--- config.mk ---
export PLATFORM = ihp-sg13g2
export DESIGN_NAME = traffic_phase_scheduler
export DESIGN_NICKNAME = d
export VERILOG_FILES = /design/src/rtl/traffic_phase_scheduler.sv
export SDC_FILE = /design/constraint.sdc
export NUM_CORES = 1
export LEC_CHECK = 0
export BUFFER_PORTS_ARGS = -buffer_cell sg13g2_buf_1
export CAP_MARGIN = 10
export CORE_MARGIN = 22
export CORE_UTILIZATION = 30
export CTS_BUF_LIST = sg13g2_buf_8
export CTS_CLUSTER_SIZE = 7
export DETAILED_ROUTE_END_ITERATION = 8
export HOLD_SLACK_MARGIN = 0.02
export RECOVER_POWER = 25
export SLEW_MARGIN = 0
export SYNTH_ARGS = -nofsm -noshare
export SYNTH_HDL_FRONTEND = slang
export SYNTH_SLANG_ARGS = --single-unit
--- constraint.sdc ---
create_clock -name clk -period 2.6 [get_ports clk]
set_clock_uncertainty 0.05 [all_clocks]
set_input_delay 0.13 -clock clk [delete_from_list [all_inputs] [get_ports clk]]
set_output_delay 0.13 -clock clk [all_outputs]
set_load 0.05 [all_outputs]
--- src/rtl/traffic_phase_scheduler.sv ---
// Purpose: round-robin right-of-way scheduler for 4 vehicle phases + 1 ped phase (optional TLS_PREEMPT_EN).
// Latency: request seen in IDLE drives green/walk on the outputs after the next clock edge.
// Backpressure: none; requests are latched as pending until served, never dropped.
module traffic_phase_scheduler #(
    parameter int CNT_W            = 16,
    parameter int MIN_GREEN        = 10,
    parameter int MAX_GREEN        = 40,
    parameter int YELLOW_DURATION  = 5,
    parameter int ALL_RED_DURATION = 2,
    parameter int WALK_DURATION    = 20
) (
    input  logic       clk,
    input  logic       reset,
    input  logic [3:0] veh_req,
    input  logic       ped_req,
`ifdef TLS_PREEMPT_EN
    input  logic       preempt,
    input  logic [1:0] preempt_phase,
`endif
    output logic [7:0] lights,
    output logic       ped_walk,
    output logic [2:0] cur_phase
);

    typedef enum logic [2:0] {
        ST_IDLE,
        ST_GREEN,
        ST_YELLOW,
        ST_ALL_RED,
        ST_WALK
    } state_t;

    localparam logic [CNT_W-1:0] MIN_LAST  = CNT_W'(MIN_GREEN - 1);
    localparam logic [CNT_W-1:0] MAX_LAST  = CNT_W'(MAX_GREEN - 1);
    localparam logic [CNT_W-1:0] YEL_LAST  = CNT_W'(YELLOW_DURATION - 1);
    localparam logic [CNT_W-1:0] AR_LAST   = CNT_W'(ALL_RED_DURATION - 1);
    localparam logic [CNT_W-1:0] WALK_LAST = CNT_W'(WALK_DURATION - 1);
    localparam logic [CNT_W-1:0] TIMER_MAX = '1;

    state_t           state_q, state_d;
    logic [CNT_W-1:0] timer_q, timer_d;
    logic [1:0]       phase_q, phase_d;
    logic [3:0]       pend_q, pend_d;
    logic             pend_ped_q, pend_ped_d;
    logic [2:0]       last_q, last_d;
    logic [7:0]       lights_q, lights_d;
    logic             ped_walk_q, ped_walk_d;
    logic [2:0]       cur_phase_q, cur_phase_d;

    logic [4:0] view;
    logic       arb_vld;
    logic [2:0] arb_win;
    logic       compete;
    logic       arbitrate;
    logic       enter_green;
    logic [3:0] green_mask;
    logic [3:0] grant_mask;

    // Latched demand plus same-cycle requests; other-phase demand decides whether green may end.
    assign view    = {pend_ped_q | ped_req, pend_q | veh_req};
    assign compete = (|(view[3:0] & ~(4'b0001 << phase_q))) | view[4];

    // Round-robin search starting just after the last-served requester.
    always_comb begin
        int idx;
        arb_vld = 1'b0;
        arb_win = 3'd0;
        idx     = 0;
        for (int k = 1; k <= 5; k++) begin
            idx = (int'(last_q) + k) % 5;
            if (!arb_vld && view[idx]) begin
                arb_vld = 1'b1;
                arb_win = 3'(idx);
            end
        end
    end

    // Next-state, pending latches, timer and registered-output values.
    always_comb begin
        state_d     = state_q;
        phase_d     = phase_q;
        last_d      = last_q;
        arbitrate   = 1'b0;
        lights_d    = 8'hFF;
        ped_walk_d  = 1'b0;
        cur_phase_d = 3'd7;

        case (state_q)
            ST_IDLE: arbitrate = 1'b1;
            ST_GREEN: begin
`ifdef TLS_PREEMPT_EN
                if (preempt) begin
                    if (preempt_phase != phase_q)
                        state_d = ST_YELLOW;
                end else
`endif
                if (timer_q >= MIN_LAST && compete &&
                    (!veh_req[phase_q] || timer_q >= MAX_LAST))
                    state_d = ST_YELLOW;
            end
            ST_YELLOW: if (timer_q == YEL_LAST) state_d = ST_ALL_RED;
            ST_WALK: begin
                if (timer_q == WALK_LAST) state_d = ST_ALL_RED;
`ifdef TLS_PREEMPT_EN
                if (preempt) state_d = ST_ALL_RED;
`endif
            end
            ST_ALL_RED: if (timer_q == AR_LAST) arbitrate = 1'b1;
            default: state_d = ST_IDLE;
        endcase

        if (arbitrate) begin
            state_d = ST_IDLE;
`ifdef TLS_PREEMPT_EN
            if (preempt) begin
                // Preemption bypasses the round-robin pointer entirely.
                state_d = ST_GREEN;
                phase_d = preempt_phase;
            end else
`endif
            if (arb_vld) begin
                last_d = arb_win;
                if (arb_win == 3'd4) begin
                    state_d = ST_WALK;
                end else begin
                    state_d = ST_GREEN;
                    phase_d = arb_win[1:0];
                end
            end
        end

        enter_green = (state_d == ST_GREEN) && (state_q != ST_GREEN);
        green_mask  = (state_q == ST_GREEN) ? (4'b0001 << phase_q) : 4'b0000;
        grant_mask  = enter_green ? (4'b0001 << phase_d) : 4'b0000;
        pend_d      = (pend_q | (veh_req & ~green_mask)) & ~grant_mask;
        pend_ped_d  = (pend_ped_q | ped_req) &
                      !((state_d == ST_WALK) && (state_q != ST_WALK));

        if (state_d != state_q)
            timer_d = '0;
        else if (timer_q == TIMER_MAX)
            timer_d = timer_q;
        else
            timer_d = timer_q + 1'b1;

        case (state_d)
            ST_GREEN: begin
                lights_d[{phase_d, 1'b0} +: 2] = 2'b10;
                cur_phase_d                    = {1'b0, phase_d};
            end
            ST_YELLOW: begin
                lights_d[{phase_d, 1'b0} +: 2] = 2'b01;
                cur_phase_d                    = {1'b0, phase_d};
            end
            ST_WALK: begin
                ped_walk_d  = 1'b1;
                cur_phase_d = 3'd4;
            end
            default: ;
        endcase
    end

    // State and output registers; reset forces all-red immediately.
    always_ff @(posedge clk) begin
        if (reset) begin
            state_q     <= ST_IDLE;
            timer_q     <= '0;
            phase_q     <= 2'd0;
            pend_q      <= 4'd0;
            pend_ped_q  <= 1'b0;
            last_q      <= 3'd4;
            lights_q    <= 8'hFF;
            ped_walk_q  <= 1'b0;
            cur_phase_q <= 3'd7;
        end else begin
            state_q     <= state_d;
            timer_q     <= timer_d;
            phase_q     <= phase_d;
            pend_q      <= pend_d;
            pend_ped_q  <= pend_ped_d;
            last_q      <= last_d;
            lights_q    <= lights_d;
            ped_walk_q  <= ped_walk_d;
            cur_phase_q <= cur_phase_d;
        end
    end

    assign lights    = lights_q;
    assign ped_walk  = ped_walk_q;
    assign cur_phase = cur_phase_q;

endmodule

Word level (Yosys, flattened, before mapping):

Index checks and enable logic that the tools add are counted.

* multiplexer cells: 44
* add/sub/neg operators: 7
* bitwise gates (word level): 14
* div/mod/pow operators: 5
* equality and inequality tests: 15
* shift-type cells: 5
* $lt $le $gt $ge: 8
* reduce and logical (&&, ||, !) cells: 21

Operators by type and width (count)
* $lt 32x5->1 const B: 5
* $mod 32x4->32 const B: 5
* $mux 3: 11
* $mux 1: 18
* $add 16x1->16 const B: 1
* $eq 16x1->1 const B: 1
* $eq 16x16->1 const B: 1
* $eq 16x3->1 const B: 1
* $eq 16x5->1 const B: 1
* $ge 16x4->1 const B: 1
* $ge 16x6->1 const B: 1
* $or 8x8->8: 2
* $pmux 8 s2: 1
* $shiftx 2x5->8 const A: 2
* $bmux 1 s3: 5
* $and 4x4->4: 3
* $not 4->4: 3
* $pmux 3 s4: 1
* $eq 3x2->1 const B: 3
* $eq 3x3->1 const B: 3
* $add 3x2->4 const B: 2
* $add 3x3->4 const B: 2
* $logic_and 1x1->1: 8
* $mux 4: 2
* other kinds (23): 36

* flip-flop bits (word level): 41
* logic and storage cells: 128
* input port bits: 7

Logic depth before layout (Yosys ltp):

Gate-level depths: netlist of the first run.

* depth in word-level cells: 27
* depth in mapped cells: 12
* mapped depth without buffers: 9

Worst setup path after synthesis of the first run:

No wires, ideal clock.

* kind: register to register
* from: register last_q[0]
* to: register timer_q[13]
* cell stages (with the launch flop): 13
* setup slack: 0.769 ns
* library setup time: 0.121 ns
* arrival time: 1.660 ns
* path buffers: 3
* period minus slack after synthesis: 1.831 ns
* cell sequence: dfrbpq_1 -> nor2b_1 -> buf_4 -> mux2_1 -> a221oi_1 -> a21o_2 -> nand4_1 -> o21ai_1 -> and2_1 -> o21ai_1 -> buf_4 -> buf_8 -> nor2_2

* word-level cells in the longest chain between the ends: 24
* elaborated cells between the ends (all ways): 49
* classes of those cells: add/sub: 5; div: 5; eq/ne: 2; mux: 28; reduce/logical: 9

RTL lines
* start: declaration: RTL line 45 `logic [2:0] last_q, last_d;`
* start signal: assignment: RTL line 181 `last_q <= last_d;`
* $add 3x1->4: RTL line 70 `idx = (int'(last_q) + k) % 5;`
* $mod 32x4->32: RTL line 70
* $bmux 1 s3: RTL line 71 `if (!arb_vld && view[idx]) begin`
* $mux 1 (not written as such) (2 in series): RTL line 71
* $mux 1: RTL line 71
* $logic_not 1->1: RTL line 71
* $logic_and 1x1->1: RTL line 71
* $mux 1: RTL line 71
* (+7 left out)
* $logic_and 1x1->1: RTL line 71
* $mux 3: RTL line 71
* $eq 3x3->1: RTL line 123 `if (arb_win == 3'd4) begin`
* $mux 3: RTL line 123
* $mux 3 (*): RTL line 121 `if (arb_vld) begin`
* $mux 3 (*): RTL line 112 `if (arbitrate) begin`
* $ne 3x3->1 (*): RTL line 139 `if (state_d != state_q)`
* $reduce_or 2->1 (no line) (*)
* end signal: assignment: RTL line 177 `timer_q <= timer_d;`
* end: declaration: RTL line 41 `logic [CNT_W-1:0] timer_q, timer_d;`

Every way passes the cells marked *; elsewhere a longest branch is shown, timed or not. The select of a mux whose other input is x is not followed.
A chain may end at the register's enable or synchronous reset.

Final worst setup path of the first run:

* from: register last_q[2]
* to: register lights_q[3] (netlist: lights[3])

* word-level cells in the longest chain between the ends: 27
* elaborated cells between the ends (all ways): 60
* classes of those cells: add/sub: 6; div: 5; eq/ne: 3; shift: 3; mux: 32; bitwise: 3; reduce/logical: 8

RTL lines
* $add 3x1->4: RTL line 70
* $mod 32x4->32: RTL line 70
* $bmux 1 s3: RTL line 71
* $mux 1 (not written as such) (2 in series): RTL line 71
* $mux 1: RTL line 71
* $logic_not 1->1: RTL line 71
* $logic_and 1x1->1: RTL line 71
* $mux 1: RTL line 71
* (+10 left out)
* $mux 2: RTL line 123
* $mux 2: RTL line 121
* $mux 2: RTL line 112
* $neg 3->5: RTL line 148, 152
* $shift 2x5->8: RTL line 148, 152
* $not 8->8 (no line)
* $or 8x8->8 (no line)
* $pmux 8 s2 (*): RTL line 146 `case (state_d)`
* end signal: assignment: RTL line 182 `lights_q <= lights_d;`
* end: declaration: RTL line 46 `logic [7:0] lights_q, lights_d;`

Marks and branches as above.

==> results of run 1 <==
## cells by family (layout without fill, tap and decap cells)
logic type / count (synthesis) / in the layout
XOR/XNOR: 13 / 13
buffers and inverters: 34 / 66
flip-flops: 40 / 40
AO/OA/AOI/OAI: 81 / 81
other: 1 / 40
multiplexers: 8 / 8
AND/OR/NAND/NOR: 179 / 179
## worst max-delay path: cells and delay by family, from the launching register on
| kind | cells | cell delay, ns |
|---|---|---|
| AOI/OAI and AO/OA | 3 | 0.63 |
| DFF | 1 | 0.20 |
| and+or+nand+nor | 6 | 1.09 |
| buffers and inverters | 2 | 0.32 |
## path summary, 6_finish.rpt
path,cells past startpoint,slack (ns),endpoint,from
worst min-delay path,2,0.13,state_q[0],reset
worst max-delay path,11,0.20,lights[3],last_q[2]
worst min register to register,2,0.28,timer_q[15],timer_q[15]
worst max register to register,11,0.20,lights[3],last_q[2]
## final cells by class
class / instances / share of cell area
Multi-Input combinational cell: 281 / 0.503
Clock buffer: 9 / 0.0371
Timing Repair Buffer: 42 / 0.0532
Tie cell: 40 / 0.0507
Sequential cell: 40 / 0.342
Inverter: 15 / 0.0143
## registers in the layout (all words and copies together) (netlist names)
| signal | count |
|---|---|
| timer_q | 16 |
| pend_ped_q | 1 |
| cur_phase | 3 |
| phase_q | 2 |
| pend_q | 4 |
| last_q | 3 |
| lights | 8 |
| state_q | 3 |
## power breakdown
group	total, mW	internal (mW)	switching (mW)
Clock	0.411	0.254	0.157
Combinational	1.28	0.475	0.801
Sequential	1.06	0.994	0.0701
Total	2.75	1.72	1.03
## synthesized netlist by cell type
cell and number:
sg13g2_nand3_1 15, sg13g2_nor2_2 12, sg13g2_buf_1 12, sg13g2_buf_2 2, sg13g2_a22oi_1 9, sg13g2_and3_1 5, sg13g2_a21oi_1 23, sg13g2_a21o_1 7
sg13g2_a221oi_1 9, sg13g2_nand4_1 11, sg13g2_o21ai_1 32, sg13g2_dfrbpq_1 40, sg13g2_nor2_1 29, sg13g2_tiehi 1, sg13g2_nand3b_1 6, sg13g2_mux4_1 3
sg13g2_buf_4 4, sg13g2_and4_1 2, sg13g2_nor3_1 20, sg13g2_nor2b_2 1, sg13g2_xnor2_1 7, sg13g2_a21o_2 1, sg13g2_nor2b_1 8, sg13g2_nor4_2 1
sg13g2_buf_8 1, sg13g2_nand2_1 26, sg13g2_xor2_1 6, sg13g2_mux2_1 5, sg13g2_nor4_1 9, sg13g2_and2_1 8, sg13g2_or2_1 11, sg13g2_inv_1 15
sg13g2_or4_1 1, sg13g2_nand2b_1 14
## metrics by stage
stage,utilization,worst slack (ns),hold slack [ns]
after global routing,0.343,0.00504,0.144
after detailed placement,0.330,0.244,0.276
final,0.343,0.197,0.130
after CTS,0.343,0.230,0.128
after global placement,0.330,0.265,0.277
after floorplan,-,0.769,0.198
## routing by layer
layer / up-vias / GRT usage / routed length [um]
Metal3: 83 / 0.0726 / 4550
Metal1: 1406 / - / -
Metal2: 1199 / 0.108 / 4480
Metal5: - / 0 / 0
Metal4: 0 / 0.000594 / 468
==> metrics.txt, run 1 <==
max-cap viol count 0; effective utilization at floorplan 0.306; relative slew slack 0.823; post-layout min period 2.40 ns; fillcell total ~1,100; most frequent cells in the layout sg13g2_buf_1, sg13g2_dfrbpq_1, sg13g2_tiehi, sg13g2_o21ai_1, sg13g2_nor2_1; total setup violations reported at the end of the flow 0; initial antenna violation count 0; type of origin of the critical path register; placed wire-length estimate after detailed placement 7660 um; main combinational cell family by area after synthesis simple AND/OR/NAND/NOR gates; DR vias/cell between 6 and 7; maximum single-stage delay on the critical path between 0.2 and 0.3 ns; sequence of cells on the critical path buf_1, nor2b_1, a221oi_1, and3_1, nor3_1, nand4_1, o21ai_1, buf_1, a22oi_1, nand3b_1, or2_1; post-cts gate resize count 0; global-route wire length before repair around 16,000 um; Clock H-tree levels 3; count of TritonRoute iterations in the first routing pass 4; drt initial violations 162; Cells after DPL between 400 and 500; global-route usage over all layers 0.0442; deepest clock path buffer count 2; die area 30,500 um^2; fraction of the mapped netlist area in compound gates 0.162; start-to-end type of the worst setup path register to register; number of I/O port buffers 18; xor-xnor portion of the synthesized cell area 0.0369; pin count of the biggest net entering global routing 9; die boundary width around 170 um; cts-stage hold buffer count 0; setup repair after global routing missed its margin false; Arrival @ worst endpoint 2.41 ns; final weighted congestion in routability-driven placement 0.501; critical path's most frequent cell sg13g2_buf_1; critical path capture point type register; Crit-path slowest cell sg13g2_nor2b_1; number of instances in the synthesized netlist 356; number of buffers created by CTS 9; total wire length 9500 um; antenna cells 0; #FFs+latches synth 40; combined area of the multi-input logic cells approximately 2900 um^2; placement-stage cell area 5520 um^2; simple-gate area share of the yosys netlist 0.324; largest cells by area after synthesis sg13g2_dfrbpq_1, sg13g2_o21ai_1, sg13g2_nor2_1; power per unit of standard cell area between 400 and 500 nW/um^2; area share of the leading cell type in the synthesized netlist 0.383; highest achievable clock rate 416 MHz; post-synthesis instance area 5110 um^2; share of layout cells above drive strength 1 0.0562; most common library cell in the layout ignoring fill and taps sg13g2_buf_1; Clock Pin Slew Worst Setup and Hold Paths 0.03 ns; multiplexer fraction of the synthesized cell area 0.0401; aggregate negative setup slack 0 ns; count of final max-slew check failures 0; placeable core area 16,700 um^2; post-CTS setup buffer count 0; count of standard-cell rows 34; Distinct cells, synth 34; insertion delay of the later-clocked pin in the worst-skew pair between 0.15 and 0.2 ns; warnings from Yosys 1; die span in y 175 um; endpoints failing hold 0; DRC violations left 0; antenna-violating nets left 0; post-synthesis average cell area 14.4 um^2; vias in the first global route 2,655; cell type with the largest total area after synthesis sg13g2_dfrbpq_1; Final Net Count 436; static power due to leakage 707 nW; filler-free cell count of the finished design 427; overall power after layout 2.75 mW; Worst-Margin Slew between 0.4 and 0.5 ns; number of tap cells inserted 0; CTS tree done; clock sink total 40; largest vdd supply drop approximately 3.2 mV; sequential fraction of the synthesis area 0.383; routed via count 2,688; sequential cell area 1960 um^2; maximum fanout encountered on the critical timing path 8; pins over their fanout limit 0; Design Area, Final 5730 um^2; Hold WC Path Type input pin to register; residual overflow from global routing 0; I/O pin cnt 19; worst path required time between 2 and 3 ns; cell at the root of the clock tree sg13g2_buf_8; relative area change from synthesis to final layout 12.0%; detail-routed net length per standard cell 22.2 um; outcome completed; final clock period utilization by the worst path 0.924
(Power assumes the default switching activity.)
==> run 2, diff against run 1 <==
==> constraint.sdc (replaced) <==
create_clock -name clk -period 2.6 [get_ports clk]
set_clock_uncertainty 0.05 [all_clocks]
set_input_delay 0 -clock clk [delete_from_list [all_inputs] [get_ports clk]]
set_output_delay 0 -clock clk [all_outputs]
set_load 0.05 [all_outputs]
==> metrics.txt, run 2 (synthesis gave the netlist of run 1 again) <==
antenna cells 0 (unchanged); switching power 1.03 mW (+0.54%); aggregate negative setup slack 0 ns (unchanged); vias in the first global route 2,661 (+0.23%); power share of the sequential group 0.386 (about the same); count of cells along the worst hold path 3 (+1); placed wire-length estimate after detailed placement 7660 um (unchanged); fillcell total 1,100 (-0.27%); total setup violations reported at the end of the flow 0 (unchanged); outcome completed; Cells after DPL 418 (unchanged); drt initial violations 161 (-0.62%); final weighted congestion in routability-driven placement 0.501 (unchanged); max-cap viol count 0 (unchanged); Final Net Count 437 (+0.23%); count of final max-slew check failures 0 (unchanged); pin count of the biggest net entering global routing 9 (unchanged); static power due to leakage 706 nW (about the same); Gate power share 0.465 (about the same); fraction of power spent switching nets 0.375 (+0.00115); relative area change from synthesis to final layout 12.3%; detail-routed net length per standard cell 22.3 um (+0.44%); worst reg-to-reg path cell count 11 (unchanged); Clock H-tree levels 3 (unchanged); die area 30,500 um^2 (unchanged); register with the most flip-flops timer_q; Arrival @ worst endpoint 2.41 ns (about the same); clock sink total 40 (unchanged); CTS tree done; highest achievable clock rate 416 MHz (about the same); routed via count 2,711 (+0.86%); number of buffers created by CTS 9 (unchanged); residual overflow from global routing 0 (unchanged); type of origin of the critical path register; DR vias/cell 6.33 (+0.62%); worst path required time 2.60 ns (about the same); post-cts gate resize count 0 (unchanged); setup repair after global routing missed its margin false; overall power after layout 2.76 mW (+0.23%); antenna-violating nets left 0 (unchanged); Util after Layout 0.344 (+0.000977); critical path capture point type register; number of I/O port buffers 18 (unchanged); most frequent cells in the layout sg13g2_buf_1, sg13g2_dfrbpq_1, sg13g2_tiehi, sg13g2_o21ai_1, sg13g2_nor2_1; final clock period utilization by the worst path 0.925 (about the same); count of TritonRoute iterations in the first routing pass 4 (unchanged); Clock Pin Slew Worst Setup and Hold Paths 0.03 ns (about the same); maximum fanout encountered on the critical timing path 8 (unchanged); post-layout min period 2.40 ns (+0.00152 ns); number of tap cells inserted 0 (unchanged); total wire length 9560 um (+0.67%); cell at the root of the clock tree sg13g2_buf_8; relative slew slack 0.823 (about the same); Hold WC Path Type input pin to register; count of standard-cell rows 34 (unchanged); pins over their fanout limit 0 (unchanged); clock network fraction of total power 0.149 (about the same); most common library cell in the layout ignoring fill and taps sg13g2_buf_1; initial antenna violation count 0 (unchanged); DRC violations left 0 (unchanged); filler-free cell count of the finished design 428 (+0.23%); effective utilization at floorplan 0.306 (unchanged); start-to-end type of the worst setup path register to register; max FFs per register 16 (unchanged); global-route usage over all layers 0.0442 (about the same); die boundary width 175 um (unchanged); share of layout cells above drive strength 1 0.0561 (-0.000131); insertion delay of the later-clocked pin in the worst-skew pair 0.17 ns (about the same); power per unit of standard cell area 480 nW/um^2 (about the same); placeable core area 16,700 um^2 (unchanged); pre-CTS worst setup slack 0.244 ns (unchanged); global-route wire length before repair 16,000 um (about the same); final critical-path setup slack 0.196 ns (-0.00152 ns); I/O pin cnt 19 (unchanged); Worst-Margin Slew 0.443 ns (-0.000816 ns); deepest clock path buffer count 2 (unchanged); Int Power 1.72 mW (about the same); die span in y 175 um (unchanged); endpoints failing hold 0 (unchanged); largest vdd supply drop 3.20 mV (+0.23%)
run 2: final timing paths:
path / start / endpoint / slack [ns]
worst max register to register: last_q[2] / lights[3] / 0.20
worst min-delay path: veh_req[1] / pend_q[1] / 0.05
worst max-delay path: last_q[2] / lights[3] / 0.20
worst min register to register: timer_q[15] / timer_q[15] / 0.28
run 2: area by class of cell:
type | count | area (um^2) | area share
Multi-Input combinational cell | 281 | 2880 | 0.501
Sequential cell | 40 | 1960 | 0.341
Timing Repair Buffer | 43 | 321 | 0.0559
Tie cell | 40 | 290 | 0.0505
Clock buffer | 9 | 212 | 0.0370
Inverter | 15 | 81.6 | 0.0142
run 2: repair_timing:
item	CTS	global route
setup buffers	0	0
endpoints found under the hold margin	1	0
hold buffers	1	0
run 2: critical path, stage by stage, from the launching register on:
cell and delay [ns]:
sg13g2_dfrbpq_1 0.20, sg13g2_buf_1 0.15, sg13g2_nor2b_1 0.28, sg13g2_a221oi_1 0.22
sg13g2_and3_1 0.13, sg13g2_nor3_1 0.17, sg13g2_nand4_1 0.20, sg13g2_o21ai_1 0.16
sg13g2_buf_1 0.18, sg13g2_a22oi_1 0.25, sg13g2_nand3b_1 0.18, sg13g2_or2_1 0.12
run 2: stage by stage:
step | area, um^2 | hold slack, ns
after floorplan | 5400 | 0.0685
after global placement | 5520 | 0.179
after detailed placement | 5520 | 0.181
after CTS | 5740 | 0.0470
after global routing | 5740 | 0.0671
final | 5740 | 0.0485
run 2: metal layers:
metal	track usage	vias to the layer above	wire length, um
Metal5	0	-	0
Metal4	0.000594	0	448
Metal2	0.108	1221	4530
Metal3	0.0727	84	4590
Metal1	-	1406	-
run 2: power by group through the flow:
stage,registers (mW),clock network [mW],logic [mW]
finish,1.07,0.411,1.28
global route,1.08,0.440,1.41
CTS,1.07,0.421,1.26
detailed placement,1.07,0,1.26
global placement,1.07,0,1.26
floorplan,1.11,0,0.950
==> run 3, diff against run 2 <==
- ABC_AREA: default -> 1
==> metrics.txt, run 3 <==
start-to-end type of the worst setup path register to register; warnings from Yosys 1 (unchanged); main combinational cell family by area after synthesis simple AND/OR/NAND/NOR gates; antenna-violating nets left 0 (unchanged); clock network fraction of total power 0.152 (+0.003); Hold WC Path Type input pin to register; die span in y 174 um (-0.60%); global-route wire length before repair 15,100 um (-5.7%); Clock Pin Slew Worst Setup and Hold Paths 0.03 ns (about the same); most frequently used flop master after synthesis sg13g2_dfrbpq_1; Clock H-tree levels 3 (unchanged); final weighted congestion in routability-driven placement 0.488 (-2.6%); initial antenna violation count 0 (unchanged); effective utilization at floorplan 0.303 (-0.00265); DRC violations left 0 (unchanged); CTS tree done; final clock period utilization by the worst path 0.832 (-0.0924); clock sink total 40 (unchanged); global-route usage over all layers 0.0429 (-0.00136); count of final max-slew check failures 0 (unchanged); largest cells by area after synthesis sg13g2_dfrbpq_1, sg13g2_nand2_1, sg13g2_nor2_1; endpoints failing hold 0 (unchanged); aggregate negative setup slack 0 ns (unchanged); power share of the sequential group 0.387 (about the same); most frequent cells in the layout sg13g2_nand2_1, sg13g2_nor2_1, sg13g2_inv_1, sg13g2_dfrbpq_1, sg13g2_tiehi; count of cells along the worst hold path 3 (unchanged); area share of the leading cell type in the synthesized netlist 0.389 (+0.00620); Distinct cells, synth 32 (-5.9%); pins over their fanout limit 0 (unchanged); Int Power 1.60 mW (-7.4%); multiplexer fraction of the synthesized cell area 0 (-0.0401); count leader, synth sg13g2_nand2_1; post-synthesis instance area 5030 um^2 (-1.6%); source of the worst hold timing path ped_req; max-cap viol count 0 (unchanged); cell at the root of the clock tree sg13g2_buf_8; number of I/O port buffers 18 (unchanged); register-to-register setup slack 0.44 ns (+0.24 ns); global routing Metal2 resource utilization 0.112 (+0.00418); highest achievable clock rate 462 MHz (+11%); sequential fraction of the synthesis area 0.389 (+0.00620); routed via count 2,528 (-6.8%); maximum fanout encountered on the critical timing path 8 (unchanged); launch instance of the worst register-to-register path last_q[0]; largest vdd supply drop 4.97 mV (+55%); antenna cells 0 (unchanged); post-synthesis average cell area 13.1 um^2 (-8.8%); post-cts gate resize count 0 (unchanged); top post-synthesis cells by count sg13g2_nand2_1, sg13g2_nor2_1, sg13g2_inv_1; outcome completed; pre-CTS worst setup slack 0.463 ns (+0.219 ns); global routing's busiest layer Metal2; placed wire-length estimate after detailed placement 7390 um (-3.6%); drt initial violations 120 (-25%); count of standard-cell rows 34 (unchanged); DR vias/cell 5.62 (-11%); worst reg-to-reg path cell count 18 (+7); FF-to-FF End timer_q[12]; register with the most flip-flops timer_q; number of tap cells inserted 0 (unchanged); Arrival @ worst endpoint 2.15 ns (-0.26 ns); deepest clock path buffer count 2 (unchanged); max FFs per register 16 (unchanged); pin count of the biggest net entering global routing 9 (unchanged); power per unit of standard cell area 483 nW/um^2 (+0.55%); die boundary width 174 um (-0.60%); type of origin of the critical path register; share of layout cells above drive strength 1 0.113 (+0.0573); post-layout min period 2.16 ns (-0.240 ns); final critical-path setup slack 0.436 ns (+0.240 ns); total wire length 9020 um (-5.7%); cts-stage hold buffer count 1 (unchanged); fraction of the mapped netlist area in compound gates 0.0656 (-0.0968); number of buffers created by CTS 9 (unchanged); relative area change from synthesis to final layout 10.8%; count of TritonRoute iterations in the first routing pass 4 (unchanged); vias in the first global route 2,612 (-1.8%); Final Net Count 459 (+5.0%); xor-xnor portion of the synthesized cell area 0.0346 (-0.00229); placeable core area 16,600 um^2 (-0.74%); Metal4 usage 0.000299 (-0.000295); post-CTS setup buffer count 0 (unchanged); Gate power share 0.461 (-0.004); I/O pin cnt 19 (unchanged); global routing usage on Metal3 0.0650 (-0.00771); most common library cell in the layout ignoring fill and taps sg13g2_nand2_1; number of instances in the synthesized netlist 384 (+7.9%); relative slew slack 0.848 (+0.0244); cell type with the largest total area after synthesis sg13g2_dfrbpq_1; switching power 1.10 mW (+6.0%); critical path capture point type register; Worst-Margin Slew 0.382 ns (-0.0611 ns); insertion delay of the later-clocked pin in the worst-skew pair 0.17 ns (about the same); setup repair after global routing missed its margin false; total setup violations reported at the end of the flow 0 (unchanged); #FFs+latches synth 40 (unchanged); detail-routed net length per standard cell 20.0 um (-10%); fraction of power spent switching nets 0.407 (+0.0321); residual overflow from global routing 0 (unchanged); die area 30,100 um^2 (-1.2%); static power due to leakage 704 nW (-0.31%); worst hold endpoint pend_ped_q; simple-gate area share of the yosys netlist 0.423 (+0.0993); worst path required time 2.59 ns (about the same)
[run 3: changes by cell type after synthesis, sizes merged, moves of 7 or more]
cell / previous run / this run
nand3: 15 / 32
a21o: 8 / 1
inv: 15 / 49
buf: 19 / 7
nand2: 26 / 93
and2: 8 / 0
or2: 11 / 0
a221oi: 9 / 0
o21ai: 32 / 12
nor2: 41 / 56
a22oi: 9 / 2
[run 3: power by group through the flow]
stage | Sequential, mW | Combinational [mW] | Clock [mW]
floorplan | 1.08 | 0.979 | 0
global placement | 1.05 | 1.21 | 0
detailed placement | 1.05 | 1.24 | 0
CTS | 1.04 | 1.24 | 0.416
global route | 1.05 | 1.41 | 0.439
finish | 1.04 | 1.24 | 0.408
[run 3: worst max-delay path by stage]
stage | start | endpoint | slack [ns]
after floorplan | last_q[0] | timer_q[3] | 0.97
after global placement | last_q[0] | timer_q[14] | 0.54
after detailed placement | last_q[0] | timer_q[14] | 0.46
after CTS | last_q[0] | timer_q[13] | 0.46
after global routing | timer_q[11] | timer_q[8] | 0.23
final | last_q[0] | timer_q[12] | 0.44
[run 3: area by class of cell]
cell class | count | area, um^2
Sequential cell | 40 | 1960
Inverter | 49 | 294
Timing Repair Buffer | 25 | 191
Tie cell | 40 | 290
Multi-Input combinational cell | 287 | 2630
Clock buffer | 9 | 212
Fill cell | 1129 | 11000
[run 3: cell families (layout without fill, tap and decap cells)]
logic type / after synthesis / in the layout
simple gates: 240 / 240
buf+inv: 56 / 83
flops: 40 / 40
other cells: 1 / 40
xor+xnor: 12 / 12
compound gates: 35 / 35
[run 3: metrics by stage]
| step | std cells | util | hold slack, ns | total power [mW] | cell area, um^2 |
|---|---|---|---|---|---|
| after floorplan | 423 | - | 0.141 | 2.06 | 5320 |
| after global routing | 450 | 0.336 | 0.116 | 2.90 | 5580 |
| after detailed placement | 440 | 0.322 | 0.197 | 2.29 | 5350 |
| final | 450 | 0.336 | 0.104 | 2.69 | 5580 |
| after CTS | 450 | 0.336 | 0.103 | 2.70 | 5580 |
| after global placement | 440 | 0.322 | 0.205 | 2.25 | 5350 |
[run 3: critical path: stages, from the launching register on]
cell             delay, ns
sg13g2_dfrbpq_1       0.34
sg13g2_xnor2_1        0.29
sg13g2_nand2_1        0.09
sg13g2_nand2_1        0.07
sg13g2_nand2_2        0.07
sg13g2_nand2_2        0.05
sg13g2_nand2_2        0.05
sg13g2_nand2b_2       0.05
sg13g2_inv_2          0.04
sg13g2_nand2_2        0.04
sg13g2_nor2_1         0.04
sg13g2_nor2b_2        0.04
sg13g2_nand2_1        0.07
sg13g2_nor2_2         0.08
sg13g2_inv_1          0.07
sg13g2_nand2_2        0.05
sg13g2_nand3b_1       0.20
sg13g2_buf_1          0.23
sg13g2_nor3_2         0.10
[run 3: per-layer routing]
metal / part of all wire / wire (um)
Metal2: 0.54 / 4870
Metal3: 0.43 / 3850
Metal5: 0 / 0
Metal4: 0.033 / 299
